File: src/rtl/branch_resolve_unit.sv
// Execute-stage branch resolution: evaluates branches and jumps, checks the fetch prediction,
// registers the redirect, and keeps a 2-bit saturating-counter BHT with a combinational fetch lookup.
module branch_resolve_unit #(
    parameter int XLEN      = 32,
    parameter int BHT_DEPTH = 64,
    parameter int CNT_W     = 32
) (
    input  logic             clk,
    input  logic             reset_n,
    input  logic             valid_in,
    input  logic             stall,
    input  logic             flush_in,
    input  logic [5:0]       aluSelect,
    input  logic [XLEN-1:0]  pc,
    input  logic [XLEN-1:0]  rs1,
    input  logic [XLEN-1:0]  rs2,
    input  logic [XLEN-1:0]  imm,
    input  logic             pred_taken,
    input  logic [XLEN-1:0]  pred_target,
    input  logic [XLEN-1:0]  if_pc,
    output logic             if_pred_taken,
    output logic             valid_out,
    output logic             branch_taken,
    output logic [XLEN-1:0]  target,
    output logic [XLEN-1:0]  link,
    output logic             mispredict,
    output logic [XLEN-1:0]  redirect_pc,
    output logic [CNT_W-1:0] branch_cnt,
    output logic [CNT_W-1:0] mispredict_cnt
);
    localparam int IDX_W = $clog2(BHT_DEPTH);

    localparam logic [5:0] OP_JAL  = 6'b000011;
    localparam logic [5:0] OP_JALR = 6'b000100;
    localparam logic [5:0] OP_BEQ  = 6'b000101;
    localparam logic [5:0] OP_BNE  = 6'b000110;
    localparam logic [5:0] OP_BLT  = 6'b000111;
    localparam logic [5:0] OP_BGE  = 6'b001000;
    localparam logic [5:0] OP_BLTU = 6'b001001;
    localparam logic [5:0] OP_BGEU = 6'b001010;

    logic             w_is_br;
    logic             w_is_ctrl;
    logic             w_taken;
    logic [XLEN-1:0]  w_pc_plus4;
    logic [XLEN-1:0]  w_pc_imm;
    logic [XLEN-1:0]  w_rs1_imm;
    logic [XLEN-1:0]  w_target;
    logic [XLEN-1:0]  w_next_pc;
    logic             w_mispredict;
    logic             w_cap;
    logic [IDX_W-1:0] w_idx;
    logic [IDX_W-1:0] w_if_idx;
    logic [1:0]       w_bht_cur;
    logic [1:0]       w_bht_new;
    logic             w_unused;

    logic             r_valid;
    logic             r_taken;
    logic [XLEN-1:0]  r_target;
    logic [XLEN-1:0]  r_link;
    logic             r_mispredict;
    logic [XLEN-1:0]  r_redirect;
    logic [CNT_W-1:0] r_branch_cnt;
    logic [CNT_W-1:0] r_mispred_cnt;
    logic [1:0]       r_bht [BHT_DEPTH];

    assign w_pc_plus4 = pc + XLEN'(4);
    assign w_pc_imm   = pc + imm;
    assign w_rs1_imm  = rs1 + imm;

    always_comb begin
        w_is_br   = 1'b0;
        w_is_ctrl = 1'b1;
        w_taken   = 1'b0;
        w_target  = w_pc_imm;
        case (aluSelect)
            OP_JAL:  w_taken = 1'b1;
            OP_JALR: begin
                w_taken  = 1'b1;
                w_target = {w_rs1_imm[XLEN-1:1], 1'b0};
            end
            OP_BEQ:  begin w_is_br = 1'b1; w_taken = (rs1 == rs2); end
            OP_BNE:  begin w_is_br = 1'b1; w_taken = (rs1 != rs2); end
            OP_BLT:  begin w_is_br = 1'b1; w_taken = ($signed(rs1) <  $signed(rs2)); end
            OP_BGE:  begin w_is_br = 1'b1; w_taken = ($signed(rs1) >= $signed(rs2)); end
            OP_BLTU: begin w_is_br = 1'b1; w_taken = (rs1 <  rs2); end
            OP_BGEU: begin w_is_br = 1'b1; w_taken = (rs1 >= rs2); end
            default: begin
                w_is_ctrl = 1'b0;
                w_target  = w_pc_plus4;
            end
        endcase
    end

    assign w_next_pc    = w_taken ? w_target : w_pc_plus4;
    assign w_mispredict = (pred_taken != w_taken) | (w_taken & (pred_target != w_target));
    assign w_cap        = valid_in & ~stall & ~flush_in;

    always_ff @(posedge clk or negedge reset_n) begin
        if (!reset_n) begin
            r_valid       <= 1'b0;
            r_taken       <= 1'b0;
            r_target      <= '0;
            r_link        <= '0;
            r_mispredict  <= 1'b0;
            r_redirect    <= '0;
            r_branch_cnt  <= '0;
            r_mispred_cnt <= '0;
        end else if (flush_in) begin
            r_valid      <= 1'b0;
            r_mispredict <= 1'b0;
        end else if (!stall) begin
            if (valid_in) begin
                r_valid       <= 1'b1;
                r_taken       <= w_taken;
                r_target      <= w_target;
                r_link        <= w_pc_plus4;
                r_mispredict  <= w_mispredict;
                r_redirect    <= w_next_pc;
                r_branch_cnt  <= r_branch_cnt + CNT_W'(w_is_ctrl);
                r_mispred_cnt <= r_mispred_cnt + CNT_W'(w_mispredict);
            end else begin
                r_valid      <= 1'b0;
                r_mispredict <= 1'b0;
            end
        end
    end

    // BHT: only conditional branches train; the fetch lookup sees the pre-update value.
    assign w_idx     = pc[IDX_W+1:2];
    assign w_if_idx  = if_pc[IDX_W+1:2];
    assign w_bht_cur = r_bht[w_idx];

    always_comb begin
        w_bht_new = w_bht_cur;
        if (w_taken) begin
            if (w_bht_cur != 2'b11) w_bht_new = w_bht_cur + 2'd1;
        end else begin
            if (w_bht_cur != 2'b00) w_bht_new = w_bht_cur - 2'd1;
        end
    end

    always_ff @(posedge clk or negedge reset_n) begin
        if (!reset_n) begin
            for (int i = 0; i < BHT_DEPTH; i++) r_bht[i] <= 2'b01;
        end else if (w_cap && w_is_br) begin
            r_bht[w_idx] <= w_bht_new;
        end
    end

    assign w_unused = ^{if_pc[XLEN-1:IDX_W+2], if_pc[1:0]};

    assign if_pred_taken  = r_bht[w_if_idx][1];
    assign valid_out      = r_valid;
    assign branch_taken   = r_taken;
    assign target         = r_target;
    assign link           = r_link;
    assign mispredict     = r_mispredict;
    assign redirect_pc    = r_redirect;
    assign branch_cnt     = r_branch_cnt;
    assign mispredict_cnt = r_mispred_cnt;
endmodule

File: config.mk
export PLATFORM = asap7
export DESIGN_NAME = branch_resolve_unit
export DESIGN_NICKNAME = d
export VERILOG_FILES = /design/src/rtl/branch_resolve_unit.sv
export SDC_FILE = /design/constraint.sdc
export NUM_CORES = 1
export LEC_CHECK = 0
export BUFFER_PORTS_ARGS = -buffer_cell BUFx3_ASAP7_75t_R
export CAP_MARGIN = 20
export CORE_ASPECT_RATIO = 1.2
export CORE_UTILIZATION = 60
export CORNER = TC
export DETAILED_ROUTE_END_ITERATION = 6
export PLACE_DENSITY_LB_ADDON = 0.2
export SYNTH_ARGS = -nofsm -noshare
export SYNTH_HDL_FRONTEND = slang
export SYNTH_SLANG_ARGS = --single-unit
File: constraint.sdc
# times in ps, capacitances in fF
create_clock -name clk -period 760 [get_ports clk]
set_input_delay 76 -clock clk [delete_from_list [all_inputs] [get_ports clk]]
set_output_delay 76 -clock clk [all_outputs]
set_load 2 [all_outputs]
File: asap7_excerpts/config.mk
# Some lines of asap7/config.mk
# A value set with ?= is a default, which the design's own settings replace.
export DONT_USE_CELLS          = *x1p*_ASAP7* *xp*_ASAP7*
export DONT_USE_CELLS          += SDF* ICG*
export MIN_ROUTING_LAYER       ?= M2
export MIN_CLK_ROUTING_LAYER   ?= M4
export MAX_ROUTING_LAYER       ?= M7
File: asap7_excerpts/tech.lef
# Some lines of asap7/lef/asap7_tech_1x_201209.lef
LAYER M1
  TYPE ROUTING ;
  DIRECTION VERTICAL ;
  PITCH 0.036 ;
  WIDTH 0.018 ;
END M1
LAYER M2
  TYPE ROUTING ;
  DIRECTION HORIZONTAL ;
  WIDTH 0.018 ;
  PITCH 0.045 0.036 ;
END M2
LAYER M3
  TYPE ROUTING ;
  DIRECTION VERTICAL ;
  PITCH 0.036 ;
  WIDTH 0.018 ;
END M3
LAYER M4
  TYPE ROUTING ;
  DIRECTION HORIZONTAL ;
  PITCH 0.048 ;
  WIDTH 0.024 ;
END M4
LAYER M5
  TYPE ROUTING ;
  DIRECTION VERTICAL ;
  PITCH 0.048 ;
  WIDTH 0.024 ;
END M5
LAYER M6
  TYPE ROUTING ;
  DIRECTION HORIZONTAL ;
  PITCH 0.064 ;
  WIDTH 0.032 ;
END M6
LAYER M7
  TYPE ROUTING ;
  DIRECTION VERTICAL ;
  PITCH 0.064 ;
  WIDTH 0.032 ;
  TYPE ROUTING ;
  DIRECTION VERTICAL ;
END M7
# Some lines of asap7/lef/asap7sc7p5t_28_R_1x_220121a.lef
SITE asap7sc7p5t
  CLASS CORE ;
  SIZE 0.054 BY 0.270 ;
END asap7sc7p5t
File: asap7_excerpts/setRC.tcl
# Some lines of asap7/setRC.tcl
# Resistance in kohm and capacitance in fF, per um of wire. Final timing uses extracted values instead.
set_layer_rc -layer M2 -resistance 4.62311E-02 -capacitance 1.84542E-01
set_layer_rc -layer M3 -resistance 3.63251E-02 -capacitance 1.53955E-01
set_layer_rc -layer M4 -resistance 2.03083E-02 -capacitance 1.89434E-01
set_layer_rc -layer M5 -resistance 1.93005E-02 -capacitance 1.71593E-01
set_layer_rc -layer M6 -resistance 1.18619E-02 -capacitance 1.76146E-01
set_layer_rc -layer M7 -resistance 1.25311E-02 -capacitance 1.47030E-01
set_wire_rc -signal -resistance 3.23151E-02 -capacitance 1.73323E-01
set_wire_rc -clock -resistance 5.13971E-02 -capacitance 1.44549E-01
File: asap7_excerpts/cells.lib
/* An excerpt, not the whole library; the values are those that the flow read. Cells: for some kinds
   of gate, the type with the most total area after synthesis (run 1). Some cells of the worst setup
   path after layout (run 1) are included. Delay tables are given for some arcs of that path, cut to
   the rows and columns near its slews and loads. Where several tables fit an arc's edges, the
   slowest sets its delay; tables that set no delay on this path are left out. Units and nominal
   conditions, the same in each file, are given once. Everything else is left out. */
/* asap7/lib/NLDM/asap7sc7p5t_AO_RVT_TT_nldm_211120.lib.gz */
library (asap7sc7p5t_AO_RVT_TT_nldm_211120) {
  delay_model : table_lookup;
  capacitive_load_unit (1,ff);
  leakage_power_unit : "1pW";
  time_unit : "1ps";
  voltage_unit : "1V";
  input_threshold_pct_fall : 50;
  input_threshold_pct_rise : 50;
  nom_temperature : 25;
  nom_voltage : 0.7;
  output_threshold_pct_fall : 50;
  output_threshold_pct_rise : 50;
  slew_lower_threshold_pct_fall : 10;
  slew_lower_threshold_pct_rise : 10;
  slew_upper_threshold_pct_fall : 90;
  slew_upper_threshold_pct_rise : 90;
  operating_conditions (PVT_0P7V_25C) {
    process : 1;
    temperature : 25;
    voltage : 0.7;
  }
  cell (AO21x1_ASAP7_75t_R) {
    area : 0.08748;
    leakage_power () {
      value : 121.333;
    }
    pin (Y) {
      direction : output;
      function : "(A1 * A2) + (B)";
    }
    pin (A1) {
      direction : input;
      capacitance : 0.556025;
    }
    pin (A2) {
      direction : input;
      capacitance : 0.57002;
    }
    pin (B) {
      direction : input;
      capacitance : 0.570737;
    }
  }
}
/* asap7/lib/NLDM/asap7sc7p5t_INVBUF_RVT_TT_nldm_220122.lib.gz */
library (asap7sc7p5t_INVBUF_RVT_TT_nldm_211120) {
  lu_table_template (delay_template_7x7_x1) {
    variable_1 : input_net_transition;
    variable_2 : total_output_net_capacitance;
  }
  cell (BUFx3_ASAP7_75t_R) {
    area : 0.08748;
    pin (Y) {
      direction : output;
      function : "A";
      timing () {
        related_pin : "A";
        timing_sense : positive_unate;
        timing_type : combinational;
        cell_fall (delay_template_7x7_x1) {
          index_1 ("5, 10");
          index_2 ("2.88, 5.76, 11.52");
          values ( \
            "18.8667, 22.6254, 29.2754", \
            "20.5664, 24.3236, 30.9962" \
          );
        }
      }
    }
    pin (A) {
      direction : input;
      capacitance : 0.62959;
    }
  }
}
/* asap7/lib/NLDM/asap7sc7p5t_OA_RVT_TT_nldm_211120.lib.gz */
library (asap7sc7p5t_OA_RVT_TT_nldm_211120) {
  lu_table_template (delay_template_7x7_x1) {
    variable_1 : input_net_transition;
    variable_2 : total_output_net_capacitance;
  }
  cell (OA211x2_ASAP7_75t_R) {
    area : 0.11664;
    pin (Y) {
      direction : output;
      function : "(A1 * B * C) + (A2 * B * C)";
      timing () {
        related_pin : "C";
        timing_sense : positive_unate;
        timing_type : combinational;
        when : "(A1 * A2 * B)";
        cell_fall (delay_template_7x7_x1) {
          index_1 ("5, 10");
          index_2 ("2.88, 5.76, 11.52");
          values ( \
            "41.0607, 47.5157, 58.1901", \
            "42.7264, 49.1665, 59.8445" \
          );
        }
      }
    }
    pin (A1) {
      direction : input;
      capacitance : 0.488092;
    }
    pin (A2) {
      direction : input;
      capacitance : 0.516908;
    }
    pin (B) {
      direction : input;
      capacitance : 0.393812;
    }
    pin (C) {
      direction : input;
      capacitance : 0.404454;
    }
  }
  cell (OA21x2_ASAP7_75t_R) {
    area : 0.10206;
    leakage_power () {
      value : 177.822;
    }
    pin (Y) {
      direction : output;
      function : "(A1 * B) + (A2 * B)";
    }
    pin (A1) {
      direction : input;
      capacitance : 0.554684;
    }
    pin (A2) {
      direction : input;
      capacitance : 0.584891;
    }
    pin (B) {
      direction : input;
      capacitance : 0.572654;
    }
  }
}
/* asap7/lib/NLDM/asap7sc7p5t_SEQ_RVT_TT_nldm_220123.lib */
library (asap7sc7p5t_SEQ_RVT_TT_nldm_220123) {
  cell (DFFASRHQNx1_ASAP7_75t_R) {
    area : 0.37908;
    leakage_power () {
      value : 288.555;
    }
    pin (QN) {
      direction : output;
      function : "IQN";
    }
    pin (CLK) {
      direction : input;
      capacitance : 0.462899;
    }
    pin (D) {
      direction : input;
      capacitance : 0.561679;
    }
    pin (RESETN) {
      direction : input;
      capacitance : 0.73979;
    }
    pin (SETN) {
      direction : input;
      capacitance : 1.07945;
    }
    ff (IQN,IQNN) {
      clear : "!SETN";
      clocked_on : "CLK";
      next_state : "!D";
      preset : "!RESETN";
    }
  }
}
/* asap7/lib/NLDM/asap7sc7p5t_SIMPLE_RVT_TT_nldm_211120.lib.gz */
library (asap7sc7p5t_SIMPLE_RVT_TT_nldm_211120) {
  lu_table_template (delay_template_7x7_x1) {
    variable_1 : input_net_transition;
    variable_2 : total_output_net_capacitance;
  }
  cell (FAx1_ASAP7_75t_R) {
    area : 0.20412;
    pin (CON) {
      direction : output;
      function : "(!A * !B) + (!A * !CI) + (!B * !CI)";
      timing () {
        related_pin : "CI";
        timing_sense : negative_unate;
        timing_type : combinational;
        when : "(!A * B)";
        cell_rise (delay_template_7x7_x1) {
          index_1 ("5, 10, 20, 40");
          index_2 ("1.44, 2.88, 5.76");
          values ( \
            "24.3588, 35.7799, 58.4032", \
            "25.8776, 37.3081, 60.1437", \
            "28.9828, 40.3977, 63.193", \
            "35.5839, 47.0042, 69.6555" \
          );
        }
      }
    }
    pin (SN) {
      direction : output;
      function : "(A * B * !CI) + (A * !B * CI) + (!A * B * CI) + (!A * !B * !CI)";
    }
    pin (A) {
      direction : input;
      capacitance : 1.82696;
    }
    pin (B) {
      direction : input;
      capacitance : 1.99671;
    }
    pin (CI) {
      direction : input;
      capacitance : 1.49446;
    }
  }
  cell (NAND2x1_ASAP7_75t_R) {
    area : 0.08748;
    leakage_power () {
      value : 91.2355;
    }
    pin (Y) {
      direction : output;
      function : "(!A) + (!B)";
    }
    pin (A) {
      direction : input;
      capacitance : 0.990183;
    }
    pin (B) {
      direction : input;
      capacitance : 0.990331;
    }
  }
  cell (XNOR2x2_ASAP7_75t_R) {
    area : 0.16038;
    leakage_power () {
      value : 236.537;
    }
    pin (Y) {
      direction : output;
      function : "(A * B) + (!A * !B)";
    }
    pin (A) {
      direction : input;
      capacitance : 0.972655;
    }
    pin (B) {
      direction : input;
      capacitance : 0.940348;
    }
  }
  cell (XOR2x2_ASAP7_75t_R) {
    area : 0.16038;
    pin (Y) {
      direction : output;
      function : "(A * !B) + (!A * B)";
      timing () {
        related_pin : "B";
        timing_sense : negative_unate;
        timing_type : combinational;
        when : "A";
        cell_rise (delay_template_7x7_x1) {
          index_1 ("20, 40, 80");
          index_2 ("1.44, 2.88, 5.76");
          values ( \
            "37.7394, 41.5295, 48.0387", \
            "43.6157, 47.4716, 53.9766", \
            "52.0016, 55.7896, 62.2897" \
          );
        }
      }
    }
    pin (A) {
      direction : input;
      capacitance : 0.920837;
    }
    pin (B) {
      direction : input;
      capacitance : 0.972031;
    }
  }
}
== After elaboration in Yosys (flattened, before gate mapping) ==
Index checks and enable logic that the tools add are counted.
Word-level totals
  bits in registers: 291
  output and inout port bits: 164
Cells by class
  $add $sub $neg: 7
  $lt $le $gt $ge: 7
  eq/ne operators: 14
  muxes and demuxes: 23
  bitwise logic cells: 8
  reductions and logical operators: 8
Operators by type and width (number)
  128-bit bitwise mux: 1
  32-bit by 1-bit adder with 32-bit output: 2
  32-bit adder: 2
  32-bit greater-or-equal comparator: 2
  32-bit less-than comparator: 2
  32-bit inequality test: 2
  32-bit case mux with 2 select lines: 1
  32-bit by 3-bit adder with 32-bit output (second input constant): 1
  32-bit equality test: 1
  32-bit 2-to-1 mux: 1
  2-bit binary-select mux with 6-bit select: 2
  6-bit by 3-bit equality test with 1-bit output (second input constant): 4
  6-bit by 4-bit equality test with 1-bit output (second input constant): 3
  2-bit 2-to-1 mux: 8
  7-bit greater-or-equal comparator (second input constant): 2
  6-bit inverter with 7-bit output: 2
  2-bit demux with 6-bit select: 1
  1-bit 2-to-1 mux: 8
  8-bit OR reduction: 1
  7-bit by 1-bit less-than comparator with 1-bit output (second input constant): 1
  1-bit case mux with 7 select lines: 1
  7-bit OR reduction: 1
  6-bit by 2-bit equality test with 1-bit output (second input constant): 1
  6-bit OR reduction: 1
  other kinds (12): 16

== Logic depth before layout (Yosys ltp) ==
Gate-level depths: netlist (run 1).
  depth after elaboration: 9
  mapped depth: 18
  gate-level depth less buffers: 15

== Worst setup path before layout (run 1) ==
No wires, ideal clock.
  path type: in2reg
  from: input pc[0]
  to: register r_mispred_cnt[9] (netlist: mispredict_cnt[9])
  setup time: 27.0 ps
  arrival time: 592.7 ps
  required time: 733.0 ps
  path slack: 140.3 ps
  stages: 17
  buffers on the path: 2
  cell sequence: AND2x2 > FAx1 > INVx1 > MAJx2 > OA211x2 > OR5x1 > OA21x2 > OA211x2 > XOR2x2 > AND5x1 > AND5x1 > AND5x1 > AO211x2 > BUFx6f > BUFx6f > OR4x1 > XNOR2x1
Between the ends
  word-level cells in the longest chain between the ends: 6
  elaborated cells on any way between the ends: 7
Ends and longest elaborated chain
  from (decl): RTL line 14  | input logic [XLEN-1:0] pc,
  32-bit by 3-bit adder with 32-bit output / 32-bit adder (equally long branches): RTL line 68, 69
  32-bit case mux with 2 select lines (*): RTL line 77  | case (aluSelect)
  32-bit inequality test (*): RTL line 97  | assign w_mispredict = (pred_taken != w_taken) | (w_taken & (pred_target != w_target));
  1-bit AND (*): RTL line 97
  1-bit bitwise OR (*): RTL line 97
  32-bit by 1-bit adder with 32-bit output (*): RTL line 122  | r_mispred_cnt <= r_mispred_cnt + CNT_W'(w_mispredict);
  to (signal assigned): RTL line 122
  to (decl): RTL line 65  | logic [CNT_W-1:0] r_mispred_cnt;
Mark *: on every way between the ends. The rest lies on a longest branch, timed or not.
A chain may end at the register's enable or synchronous reset.

== Final worst setup path (run 1) ==
  from: input imm[0]
  to: register r_mispred_cnt[11] (netlist: mispredict_cnt[11])
Between the ends
  word-level cells in the longest chain between the ends: 6
  elaborated cells on any way between the ends: 7
Ends and longest elaborated chain
  from (decl): RTL line 17  | input logic [XLEN-1:0] imm,
  32-bit adder (on tied branches): RTL line 69, 70
  32-bit case mux with 2 select lines (*): RTL line 77
  32-bit inequality test (*): RTL line 97
  1-bit AND (*): RTL line 97
  1-bit bitwise OR (*): RTL line 97
  32-bit by 1-bit adder with 32-bit output (*): RTL line 122
Marks and branches as above.

== The excerpt's cells in the synthesized netlist (run 1) ==
Cells by type
  DFFASRHQNx1: number 291, area of all instances 110.312 sq um
  NAND2x1: number 274, area of all instances 23.970 sq um
  XNOR2x2: number 126, area of all instances 20.208 sq um
  OA21x2: number 196, area of all instances 20.004 sq um
  AO21x1: number 183, area of all instances 16.009 sq um
  XOR2x2: number 92, area of all instances 14.755 sq um
  OA211x2: number 105, area of all instances 12.247 sq um
  BUFx3: number 24, area of all instances 2.100 sq um
  FAx1: number 2, area of all instances 0.408 sq um
  other types (42): number 1394, area of all instances 132.591 sq um
  total: number 2687, area of all instances 352.603 sq um

== Slew, load and delay along the final worst setup path (run 1) ==
Loads are pin plus wire capacitance. Wire resistance can move a delay away from a plain table lookup.
Start of the path
  path type: in2reg
  input arrival: 76.0 ps
Arc by arc
  BUFx3: timing arc A->Y, edges fall->fall, wire delay to the input 0.0 ps, slew at the input 0.2 ps, load 5.34 fF, cell delay 19.9 ps, arrival at the output 95.9 ps
  AND2x2: timing arc B->Y, edges fall->fall, wire delay to the input 1.3 ps, slew at the input 18.1 ps, load 1.75 fF, cell delay 24.3 ps, arrival at the output 121.5 ps
  FAx1: timing arc CI->CON, edges fall->rise, wire delay to the input 0.2 ps, slew at the input 11.2 ps, load 1.72 fF, cell delay 28.5 ps, arrival at the output 150.1 ps
  INVx1: timing arc A->Y, edges rise->fall, wire delay to the input 0.1 ps, slew at the input 49.4 ps, load 1.19 fF, cell delay 17.4 ps, arrival at the output 167.6 ps
  MAJx2: timing arc B->Y, edges fall->fall, wire delay to the input 0.1 ps, slew at the input 19.4 ps, load 2.52 fF, cell delay 35.3 ps, arrival at the output 203.0 ps
  OA211x2: timing arc A2->Y, edges fall->fall, wire delay to the input 0.2 ps, slew at the input 16.9 ps, load 4.53 fF, cell delay 42.1 ps, arrival at the output 245.3 ps
  OR5x1: timing arc D->Y, edges fall->fall, wire delay to the input 0.4 ps, slew at the input 27.4 ps, load 0.70 fF, cell delay 49.0 ps, arrival at the output 294.7 ps
  OA21x2: timing arc B->Y, edges fall->fall, wire delay to the input 0.1 ps, slew at the input 15.8 ps, load 0.60 fF, cell delay 19.0 ps, arrival at the output 313.8 ps
  OA211x2: timing arc C->Y, edges fall->fall, wire delay to the input 0.0 ps, slew at the input 8.4 ps, load 4.32 fF, cell delay 44.9 ps, arrival at the output 358.8 ps
  XOR2x2: timing arc B->Y, edges fall->rise, wire delay to the input 0.9 ps, slew at the input 26.8 ps, load 0.61 fF, cell delay 37.5 ps, arrival at the output 397.2 ps
  AND5x1: timing arc E->Y, edges rise->rise, wire delay to the input 0.0 ps, slew at the input 9.3 ps, load 0.79 fF, cell delay 41.1 ps, arrival at the output 438.4 ps
  AND5x1: timing arc E->Y, edges rise->rise, wire delay to the input 0.1 ps, slew at the input 16.9 ps, load 3.17 fF, cell delay 51.8 ps, arrival at the output 490.2 ps
  AND5x1: timing arc E->Y, edges rise->rise, wire delay to the input 1.2 ps, slew at the input 38.0 ps, load 2.51 fF, cell delay 52.0 ps, arrival at the output 543.5 ps
  AO211x2: timing arc A2->Y, edges rise->rise, wire delay to the input 0.7 ps, slew at the input 31.9 ps, load 20.72 fF, cell delay 69.5 ps, arrival at the output 613.7 ps
  OR5x1: timing arc C->Y, edges rise->rise, wire delay to the input 8.6 ps, slew at the input 107.1 ps, load 1.08 fF, cell delay 42.4 ps, arrival at the output 664.6 ps
  XNOR2x2: timing arc B->Y, edges rise->rise, wire delay to the input 0.1 ps, slew at the input 18.1 ps, load 0.79 fF, cell delay 24.8 ps, arrival at the output 689.6 ps
At the end point
  arrival time: 689.6 ps
  required time: 823.2 ps
  path slack: 133.5 ps

==> flow_results.org, run 1 <==
** Run status
- The run finished with clean final reports.

** Worst setup path
- The worst setup path is launched from an input pin.
- The most critical setup path has its startpoint at imm[0].
- Data arrival, critical path :: 690 ps
- The critical path in this run is classified as in -> reg.
- In this run the critical register-to-register path is launched from r_bht[61].
- Kind of end point of the critical path :: flip-flop
- Data on the critical path is required at its endpoint by between 800 and 900 ps.
- Crit-path max FO :: 29

** Final layout
- Most frequent standard cell in the layout excluding fill and tap cells :: BUFx3
- Fraction of layout cells with a size suffix above 1 :: 0.3947
- With fillers left out, the area of the finished cells amounts to 396.2 um2.
- Synthesis-to-layout area growth :: 12.37%
- Commonest non-fill, non-tap cells in the layout :: BUFx3, DFFASRHQNx1, TIEHIx1
- Footprint of the multi-input gates :: 216.1 um2
- At the end of the flow, the number of nets in the layout was 3393.
- Across the whole layout, storage elements account for around 110 um2.
- At the end of the flow the core is filled with cells to 0.6780.
- After filler insertion, the fill cell instance count of the layout stands at between 3000 and 4000.
- Number of diodes added for antenna fixing :: 0

** Placed design
- Before CTS, the worst setup slack after placement is between 50 and 60 ps.
- Detailed placement finished with a half-perimeter wire length of approximately 7000 um.
- Input and output buffers added on the ports amount to roughly 340.
- Post-placement cell area :: ~390 um2
- Final Wtd Congestion :: 0.6942

** CTS
- Counting along the longest clock path gives a buffer depth of 3.
- The number of clock buffers added by TritonCTS is 16.
- In this run, post-CTS repair resized a total of 0 instances.
- CTS built an H-tree with a depth of 1.
- Clock tree from TritonCTS :: built
- Cts hold-fix bufs :: 0
- Clk Tree Root Cell :: BUFx8
- Number of sinks on the clock net :: 291
- Clock-pin slew of the registers on the worst-case setup and hold paths :: 25 ps
- After clock tree synthesis, the setup repair step added 0 buffers.
- Worst-skew pair later-pin latency :: a little under 90 ps

** Yosys
- After synthesis the netlist holds a flip-flop and latch count of between 200 and 300.
- Async SR Flop Fraction :: 1.000
- For this run, the register share of the synthesized area comes to 0.3129.
- Mean post-synth cell area :: 0.1312 um2
- Among all flip-flop cells after synthesis, the most frequent one is DFFASRHQNx1.
- For this run, the number of Yosys warnings is 1.
- Post-Synthesis Cells :: 2687
- Post-synth design cell area :: 352.6 um2
- The synthesized netlist contains 51 unique library cells.

** Global route
- Overall Global Routing Usage :: 0.1537
- M2 usage in global routing :: 0.3091
- In the global route stage, M4 resource usage came out at 0.02971.
- After global routing, the most crowded layer is M3.
- The total overflow left after global routing is 0.
- M3 track demand over resource in global routing :: 0.3564
- The via count of the first global-routing pass came to 25140.
- First-pass GRT wire length :: 13660 um
- Entering global routing, the biggest net connects 127 pins.

** Floorplan
- The initialized floorplan defines 98 standard-cell rows.
- Die Outline Area :: just under 700 um2
- Vert. Die Dim :: 28.56 um
- In this run the standard cell core region covers just under 600 um2.
- Floorplan die width :: about 24 um
- Starting Density :: 0.6034
- In this run the count of I/O pins placed on the die edge is 368.

** Route
- Remaining antenna violation count after routing :: 0
- Total routed wire length on the M2 layer :: 2581 um
- Count of unresolved DRC violations after routing :: 0
- In the detailed route, the total length drawn on M3 is 5006 um.
- Routed length on M4 :: 1030 um
- DRC marker count from the first detailed-route iteration :: 714
- First-pass detailed-route iteration total :: 4
- Routed length per placed instance :: approximately 2.7 um
- Vias post-DR :: 27470
- In the routed layout, each cell is associated on average with a via count of 8.097.
- Wire length reported by the detailed router :: just over 9000 um

** Power
- Net switching fraction of the power :: 0.3565
- Power share of the sequential group :: 0.352
- Part of the total power dissipated in the clock network :: 0.263
- Internal Dissipation :: 0.0008013 W
- For this design the ratio of total power to cell area is approximately 3100 nW/um2.
- The analysis attributes to net switching a power of 0.0004441 W.
- Leak pwr :: 314.3 nW
- The worst-case IR drop observed on VDD is 3.261 mV.
- The share of total power dissipated in combinational logic is 0.385.

** Timing
- Final Hold Viols :: 0
- Slew @ Worst Pin :: roughly 300 ps
- Setup TNS :: 0 ps
- Rel. slew slack :: 0.05225
- Unrepaired setup endpoints after global routing :: false
- Across all hold checks on the routed design, the worst slack comes to 4.135 ps.
- Final worst setup slack :: 133.5 ps
- Across the routed clock network, the largest skew measured is 11.56 ps.
- Period utilization :: 0.8243
- Time the final worst path needs with I/O delays and setup :: 626.5 ps
- Number of failing setup endpoints in the final timing report :: 0
- The max-slew violation count came to 0.
- Fmax :: 1.596 GHz

** Job
- Number of violations of the max-capacitance limit :: 0

** Hold path
- In this run the worst hold path is classified as in -> async.
==> sequential cells by signal, summed over array words and instances (netlist names) <==
name,count
branch_taken,1
branch_cnt,32
link,32
target,32
mispredict,1
valid_out,1
redirect_pc,32
mispredict_cnt,32
r_bht,128
==> layout make-up <==
cell class | count | area share
multi-input cells | 1938 | 0.5455
flip-flops and latches | 291 | 0.2784
clock buffers | 23 | 0.01487
well taps | 196 | 0.01442
clock inverters | 5 | 0.001913
repair buffers | 364 | 0.08132
inverters | 285 | 0.03146
tie cells | 291 | 0.03212
==> through the flow <==
stage / cells / total power [W]
6_report: 3393 / 0.001246
5_1_grt: 3393 / 0.001276
4_1_cts: 3393 / 0.001243
3_5_place_dp: 3365 / 0.0009225
3_3_place_gp: 3365 / 0.0009174
2_1_floorplan: 2977 / 0.0007911
==> layer usage <==
metal | vias up | share of wire
M7 | - | 0
M6 | 0 | 0
M5 | 0 | 0.050
M4 | 322 | 0.11
M3 | 2041 | 0.55
M2 | 15170 | 0.28
M1 | 9943 | -
==> logic make-up (layout without fill, tap and decap cells) <==
group	after synthesis	after routing	synth area share
xor gates and xnor gates	243	243	0.1116
other	1	291	0.0001240
AOI/OAI and AO/OA	743	743	0.2450
DFF	291	291	0.3129
buffers and inverters	457	677	0.07406
adders and majority gates	48	48	0.01828
and+or+nand+nor	904	904	0.2381
==> synth_stat cells, drive strengths merged, types with 20 or more instances <==
master	number	area [um2]
AND3	86	7.669
MAJ	46	6.036
AOI21	45	5.249
INV	285	12.47
OR3	83	7.275
OAI21	30	3.499
BUF	172	13.65
OAI22	20	2.916
XOR2	93	14.93
NAND2	274	23.97
OA211	105	12.25
AND4	61	6.240
AO21	184	16.11
OA22	39	5.686
XNOR2	150	24.41
NOR2	77	6.794
OA21	196	20.00
AND2	141	12.33
OR4	54	5.511
DFFASRHQN	291	110.3
AO221	42	6.124
OR2	79	6.911
==> critical path: stages <==
cell     delay (ps)
BUFx3            20
AND2x2           24
FAx1             28
INVx1            17
MAJx2            35
OA211x2          42
OR5x1            49
OA21x2           19
OA211x2          45
XOR2x2           38
AND5x1           41
AND5x1           52
AND5x1           52
AO211x2          70
OR5x1            42
XNOR2x2          25
==> final timing paths <==
check / to / slack, ps / cells past startpoint
max: mispredict_cnt[11] / 134 / 16
min: r_bht[73] / 4 / 1
max reg2reg: r_bht[50] / 274 / 12
min reg2reg: r_bht[62] / 57 / 1
max in group asynchronous: r_bht[24] / 489 / 2
min in group clk: mispredict / 14 / 3
==> power groups by stage <==
stage               clock, W  combinational [W]  sequential [W]
finish              0.000328           0.000480        0.000438
floorplan                  0           0.000358        0.000434
CTS                 0.000328           0.000476        0.000438
global placement           0           0.000471        0.000446
global route        0.000340           0.000496        0.000440
detailed placement         0           0.000475        0.000447
(Power assumes the default switching activity.)
==> run 2: changes to the inputs <==
- CORE_UTILIZATION: 60 -> 54
- clock period: 760 -> 540 ps (I/O delays scaled with it)
==> run 2 against run 1 <==
Global-route usage shrank 0.32 points. Count of clock-buffer cells in the layout grew 1. Utilization is 1.2 points lower. Critical path depth grew 1. Combinational power increased by 61%. Power rose by 47%. Hold slack gained 1.2 ps. Critical path type unchanged.
==> flow_results.org, run 2 (synthesis gave the netlist of run 1 again) <==
** Placed design
- Final Wtd Congestion :: 0.6481 (was 0.6942)
- The instance count after placement with tap cells included is 3742 (was 3365).
- The placed wire-length estimate after detailed placement was 7928 um (was 7151 um).
- IO buf count :: 341 (unchanged)
- Dpl ws :: -80.76 ps (was 57.33 ps)

** Final layout
- The number of filler cells placed in the layout is 3476 (was 3072).
- The most common cell after layout, fill and taps aside is BUFx3 (unchanged).
- The number of flip-flops under the largest register name was 128 (unchanged).
- Fin nets :: 3767 (was 3393)
- Commonest non-fill, non-tap cells in the layout: BUFx3, DFFASRHQNx1, TIEHIx1 (unchanged).
- The register bank with the most flops was r_bht (unchanged).
- The number of antenna cells inserted came to 0 (unchanged).
- The final standard cell count with taps included and fillers excluded came to 3777 (was 3393).
- Synthesis-to-layout area growth :: 22.33% (was 12.37%)
- Fraction of layout cells with a size suffix above 1 :: 0.4581 (was 0.3947)

** CTS
- H-tree depth :: 1 (unchanged)
- Clock-pin slew of the registers on the worst-case setup and hold paths :: 17 ps (was 25 ps)
- The number of gates given a new drive strength after cts came to 0 (unchanged).
- Clock buffers created by TritonCTS :: 16 (unchanged)
- The sink count of the clock tree came to 291 (unchanged).
- The CTS tree is built (unchanged).
- Clk Tree Root Cell :: BUFx8 (unchanged)
- Clock Path Buffers :: 3 (unchanged)
- Worst-skew pair later-pin latency :: 88 ps (was 89 ps)

** Worst setup path
- Kind of end point of the critical path :: flip-flop (unchanged)
- Stage delay of the slowest cell on the critical path :: 48 ps (was 70 ps)
- Depth of the most critical reg-to-reg path :: 9 (was 12)
- The critical setup path kind was in -> reg (unchanged).
- The type of origin of the critical path is an input pin (unchanged).
- The top fanout value on the critical path came to 15 (was 29).
- Slowest cell on the critical path :: AND5x1 (was AO211x2)
- The critical path data arrival time was 597 ps (was 690 ps).
- Worst path cell trace: BUFx3 > AND2x2 > FAx1 > XOR2x2 > XNOR2x2 > AO22x1 > AO21x1 > XNOR2x2 > AND4x1 > AND4x1 > AND5x1 > AND5x1 > AND5x1 > AO211x2 > BUFx6f > OR5x1 > XNOR2x2 (was BUFx3 > AND2x2 > FAx1 > INVx1 > MAJx2 > OA211x2 > OR5x1 > OA21x2 > OA211x2 > XOR2x2 > AND5x1 > AND5x1 > AND5x1 > AO211x2 > OR5x1 > XNOR2x2).
- Critical path required time :: 603 ps (was 823 ps)

** Global route
- Pin count of the biggest net entering global routing :: 108 (was 127)
- First-pass GRT wire length :: 14730 um (was 13660 um)
- The via count of the first global-routing pass was 27550 (was 25140).
- Overall Global Routing Usage :: 0.1504 (was 0.1537)
- The sum of overflow across all layers after global routing is 0 (unchanged).

** Floorplan
- The height of the die was 29.99 um (was 28.56 um).
- Starting Density :: 0.5448 (was 0.6034)
- The top-level port count was 368 (unchanged).
- Core Box Area :: 647.3 um2 (was 584.4 um2)
- Floorplan die width :: 25.33 um (was 24.13 um)
- Cell Rows :: 103 (was 98)
- Die Outline Area :: 759.6 um2 (was 689.0 um2)

** Route
- The via density per instance is 7.761 (was 8.097).
- First-pass detailed-route iteration total :: 4 (unchanged)
- Wire length reported by the detailed router :: 9719 um (was 9076 um)
- The detailed-route DRC error count is 0 (unchanged).
- The average routed wire per standard cell came to 2.573 um (was 2.675 um).
- Vias post-DR :: 29310 (was 27470)
- DRC marker count from the first detailed-route iteration :: 646 (was 714)
- Remaining antenna violation count after routing :: 0 (unchanged)

** Power
- Power per unit of standard cell area :: 4256 nW/um2 (was 3144 nW/um2)
- Tot Pwr :: 0.001836 W (was 0.001246 W)
- The static leakage came to 365.0 nW (was 314.3 nW).
- Peak ir drop on the vdd network :: 2.682 mV (was 3.261 mV)

** Timing
- Final Hold Viols :: 0 (unchanged)
- The setup-violating endpoint count in the final report was 0 (unchanged).
- The slew at the pin with the worst max-slew slack was 226.8 ps (was 303.3 ps).
- Unrepaired setup endpoints after global routing: false (unchanged).
- Rel. slew slack :: 0.2912 (was 0.05225)
- Subtracting the final worst setup slack from the clock period gives 534.0 ps.
- Worst clock skew on the final layout :: 10.98 ps (was 11.56 ps)
- Total count of max-transition violations in the final report :: 0 (unchanged)
- Dividing the final minimum period by the clock period gives 0.9889.
- Based on the critical path, the design can be clocked at up to ~1.9 GHz.
- Final worst setup slack :: 6.019 ps (was 133.5 ps)

** Hold path
- The class of the tightest hold or removal check is in -> reg (was in -> async).
- Instance count along the most critical hold path :: 4

** Run status
- Status :: finished, final reports clean (unchanged)

** Job
- The max-cap violation count came to 0 (unchanged).
-- run 2: layout make-up --
| type | instances | area, um2 | area share |
|---|---|---|---|
| repair buffers | 738 | 67.37 | 0.1562 |
| clock inverters | 4 | 0.3937 | 0.0009127 |
| well taps | 206 | 6.007 | 0.01393 |
| inverters | 285 | 12.47 | 0.02890 |
| flip-flops and latches | 291 | 110.3 | 0.2557 |
| tie cells | 291 | 12.73 | 0.02951 |
| multi-input cells | 1938 | 216.2 | 0.5012 |
| clock buffers | 24 | 5.861 | 0.01359 |
-- run 2: what timing repair did --
item,in CTS,in global routing
endpoints found under the hold margin,50,0
setup buffers,0,1
hold buffers,5,0
endpoints found under the setup margin,0,6
-- run 2: worst paths after layout --
| kind | to | slack, ps | startpoint |
|---|---|---|---|
| worst max-delay path | mispredict_cnt[10] | 6 | imm[0] |
| max in group asynchronous | r_bht[36] | 367 | reset_n |
| min in group asynchronous | r_bht[42] | 12 | reset_n |
| worst min-delay path | mispredict | 5 | stall |
| worst min register to register | r_bht[50] | 58 | r_bht[50] |
| worst max register to register | branch_cnt[30] | 144 | branch_cnt[0] |
-- run 2: report_power, final --
group,internal (W),switching (W)
combinational,0.000393,0.000381
sequential,0.000573,0.0000365
clock,0.000229,0.000223
total,0.00119,0.000641
-- run 2: metrics by stage --
step	util	setup TNS [ps]	hold WS, ps	instance area [um2]
finish	0.6664	0	5.320	431.3
detailed placement	0.6554	-2691	57.91	424.2
CTS	0.6656	0	0.7673	430.8
floorplan	-	-525.7	27.33	365.9
global route	0.6664	0	3.580	431.3
global placement	0.6554	-2286	57.44	424.2
-- run 2: routing by layer --
layer,part of all wire,global-route usage,wire (um),up-vias
M1,-,-,-,10690
M2,0.29,0.3013,2820,16140
M3,0.56,0.3584,5405,2129
M4,0.11,0.02478,1055,346
M5,0.044,0.03915,425,6
M6,0.00021,0,2,2
M7,0.0010,0,10,-
-- run 2: worst max-delay path, delay by kind of cell --
family | cells | cell delay, ps
compound gates | 3 | 96
xor+xnor | 4 | 131
buf+inv | 2 | 41
fa+ha+maj | 1 | 24
simple gates | 7 | 245
==> run 3: changes to the inputs <==
- CORE_UTILIZATION: 54 -> 45
==> run 3 against run 2 <==
Register-to-register slack worse by 22 ps. Routed wire length up 3.6%. Sequential power up 1%. Utilization down 11 points. Critical path depth unchanged. Flip-flop and latch count unchanged. Largest power group unchanged. Fmax up 0.13%. Critical path type unchanged. Hold slack worse by 2.2 ps. First-iteration DRC count up 23%. Combinational power about the same. Setup slack better by 0.69 ps. Global-route usage down 2.0 points.
==> flow_results.org, run 3 (synthesis gave the netlist of run 1 again) <==
** Floorplan
- Number of top-level pins :: 368 (unchanged)
- Floorplan die width :: 27.55 um (was 25.33 um)
- The floorplan die area came to 900.0 um2 (was 759.6 um2).
- Vert. Die Dim :: 32.66 um (was 29.99 um)
- The initial core utilization is 0.4534 (was 0.5448).
- The count of standard-cell rows is 113 (was 103).
- Core Box Area :: 777.6 um2 (was 647.3 um2)

** Worst setup path
- The critical path data arrival time was 600 ps (was 597 ps).
- The endpoint of the most critical register-to-register path is r_bht[92] (was branch_cnt[30]).
- The stage delay of the slowest cell on the critical path was 49 ps (was 48 ps).
- Critical register-to-register path startpoint :: r_bht[61] (was branch_cnt[0])
- The type of origin of the critical path is an input pin (unchanged).
- Worst path cell trace: BUFx3 > AND2x2 > FAx1 > XOR2x2 > XNOR2x2 > AO22x1 > AO21x1 > XNOR2x2 > AND4x1 > AND4x1 > AND5x1 > AND5x1 > AND5x1 > AO211x2 > BUFx6f > OR5x1 > XNOR2x2 (unchanged).
- The cell type of the slowest stage on the worst timing path is AND5x1 (unchanged).
- Kind of end point of the critical path :: flip-flop (unchanged)
- Depth of the most critical reg-to-reg path :: 11 (was 9)
- Classification of the worst setup path :: in -> reg (unchanged)
- Reg-to-reg slack, setup :: 121 ps (was 144 ps)
- The top fanout value on the critical path came to 16 (was 15).
- Critical path required time :: 607 ps (was 603 ps)

** Final layout
- Most frequent standard cell in the layout excluding fill and tap cells :: BUFx3 (unchanged)
- Commonest non-fill, non-tap cells in the layout :: BUFx3, DFFASRHQNx1, TIEHIx1 (unchanged)
- Fin nets :: 3790 (was 3767)
- Count of filler cells inserted in the layout :: 4174 (was 3476)
- Number of diodes added for antenna fixing :: 0 (unchanged)
- Synthesis-to-layout area growth :: 23.74% (was 22.33%)
- The share of cells above drive strength 1 was 0.4618 (was 0.4581).
- The register bank with the most flops was r_bht (unchanged).
- Final Non-Filler Cells :: 3878 (was 3777)
- The number of flip-flops under the largest register name is 128 (unchanged).

** CTS
- The maximum root-to-sink buffer count was 3 (unchanged).
- H-tree depth :: 1 (unchanged)
- The number of gates given a new drive strength after cts is 0 (unchanged).
- Clock tree from TritonCTS :: built (unchanged)
- The clock-pin slew reported for the worst setup and hold paths after clock tree synthesis came to 17 ps (about the same).
- Number of sinks on the clock net :: 291 (unchanged)
- Total setup buffers inserted after CTS :: 0 (unchanged)
- Clock buffers created by TritonCTS :: 17 (was 16)
- Clk Tree Root Cell :: BUFx8 (unchanged)
- The clock latency reported for the late side of the worst-skew pair was 91 ps (was 88 ps).

** Global route
- First-pass GRT wire length :: 15000 um (was 14730 um)
- The combined global-route utilization of all metal layers was 0.1306 (was 0.1504).
- The sum of overflow across all layers after global routing was 0 (unchanged).
- The largest net degree at the start of global routing was 112 (was 108).
- Number of global-route vias before repair :: 26980 (was 27550)

** Power
- Peak ir drop on the vdd network :: 2.605 mV (was 2.682 mV)
- The ratio of total power to cell area was 4275 nW/um2 (was 4256 nW/um2).
- Leak pwr :: 368.5 nW (was 365.0 nW)

** Timing
- The max-slew violation count is 0 (unchanged).
- The final count of hold timing violations came to 0 (unchanged).
- Rel. slew slack :: 0.1001 (was 0.2912)
- The maximum clock frequency came to 1.875 GHz (was 1.873 GHz).
- The shortest period the worst path allows is 533.3 ps (was 534.0 ps).
- The worst path setup slack after routing came to 6.712 ps (was 6.019 ps).
- Number of failing setup endpoints in the final timing report :: 0 (unchanged)
- Unrepaired setup endpoints after global routing: false (unchanged).
- Period utilization :: 0.9876 (was 0.9889)
- The final clock skew is 10.90 ps (was 10.98 ps).
- The slew at the pin with the worst max-slew slack is 288.0 ps (was 226.8 ps).

** Placed design
- Placed Instances :: 3842 (was 3742)
- IO buf count :: 341 (unchanged)
- The last weighted congestion value of the routability-driven placer was 0.6082 (was 0.6481).
- The placed wire-length estimate after detailed placement came to 8218 um (was 7928 um).
- Dpl ws :: -82.17 ps (was -80.76 ps)

** Run status
- Status :: finished, final reports clean (unchanged)

** Route
- Wire length reported by the detailed router :: 10070 um (was 9719 um)
- The average routed wire per standard cell came to 2.597 um (was 2.573 um).
- The number of nets still failing antenna checks after routing came to 0 (unchanged).
- The via density per instance is 7.529 (was 7.761).
- The detailed router's first-iteration violation count is 792 (was 646).
- The total number of vias was 29200 (was 29310).
- Count of unresolved DRC violations after routing :: 0 (unchanged)
- First-pass detailed-route iteration total :: 5 (was 4)

** Job
- The max-cap violation count came to 0 (unchanged).

** Hold path
- Min-delay worst type :: in -> async (was in -> reg)
-- run 3: critical path: cells and delay by family --
kind	cells	cell delay, ps
adder cells (fa/ha/maj)	1	25
AND/OR/NAND/NOR	7	250
XOR/XNOR	4	133
AO/OA/AOI/OAI	3	92
buffers and inverters	2	41
-- run 3: cell type report --
type                       instances  area, um2  area share
clock buffer                      22      5.817     0.01333
clock inverter                     8      1.254    0.002874
inverter                         285      12.47     0.02857
multi-input combinational       1938      216.2      0.4955
sequential                       291      110.3      0.2528
tap                              283      8.252     0.01891
tie                              291      12.73     0.02917
timing repair buffer             760      69.28      0.1588
-- run 3: what timing repair did --
action,in CTS,in global routing
setup endpoints to repair,0,2
endpoints found under the hold margin,26,0
hold buffers,6,0
-- run 3: worst max path at each step --
| stage | end | slack, ps | start |
|---|---|---|---|
| finish | mispredict_cnt[16] | 7 | imm[0] |
| floorplan | mispredict_cnt[20] | -32 | pc[0] |
| CTS | mispredict_cnt[12] | 12 | imm[0] |
| global placement | mispredict_cnt[7] | -81 | imm[0] |
| detailed placement | mispredict_cnt[15] | -82 | imm[0] |
| global route | mispredict_cnt[16] | 0.7 | imm[0] |
-- run 3: metal layers --
layer  global-route usage  vias to the layer above  routed length [um]
M4                0.02167                      289                 986
M7                      0                        -                   0
M3                 0.3078                     1932                5578
M5                0.02742                        2                 335
M2                 0.2711                    16240                3169
M6                      0                        0                   2
M1                      -                    10740                   -
-- run 3: stage by stage --
step	setup TNS (ps)	total power [W]	hold slack, ps	cell area [um2]	util
global placement	-2845	0.001394	57.51	428.8	0.5514
floorplan	-525.7	0.001115	27.33	365.9	-
global route	0	0.001916	2.712	436.3	0.5611
CTS	0	0.001866	4.242	436.3	0.5611
detailed placement	-2968	0.001399	57.93	428.8	0.5514
finish	0	0.001865	3.129	436.3	0.5611
-- run 3: report_power, final --
group          leakage (nW)  switching [W]  internal [W]
clock network          10.0       0.000239      0.000234
logic                   306       0.000379      0.000395
registers              52.9      0.0000437      0.000573
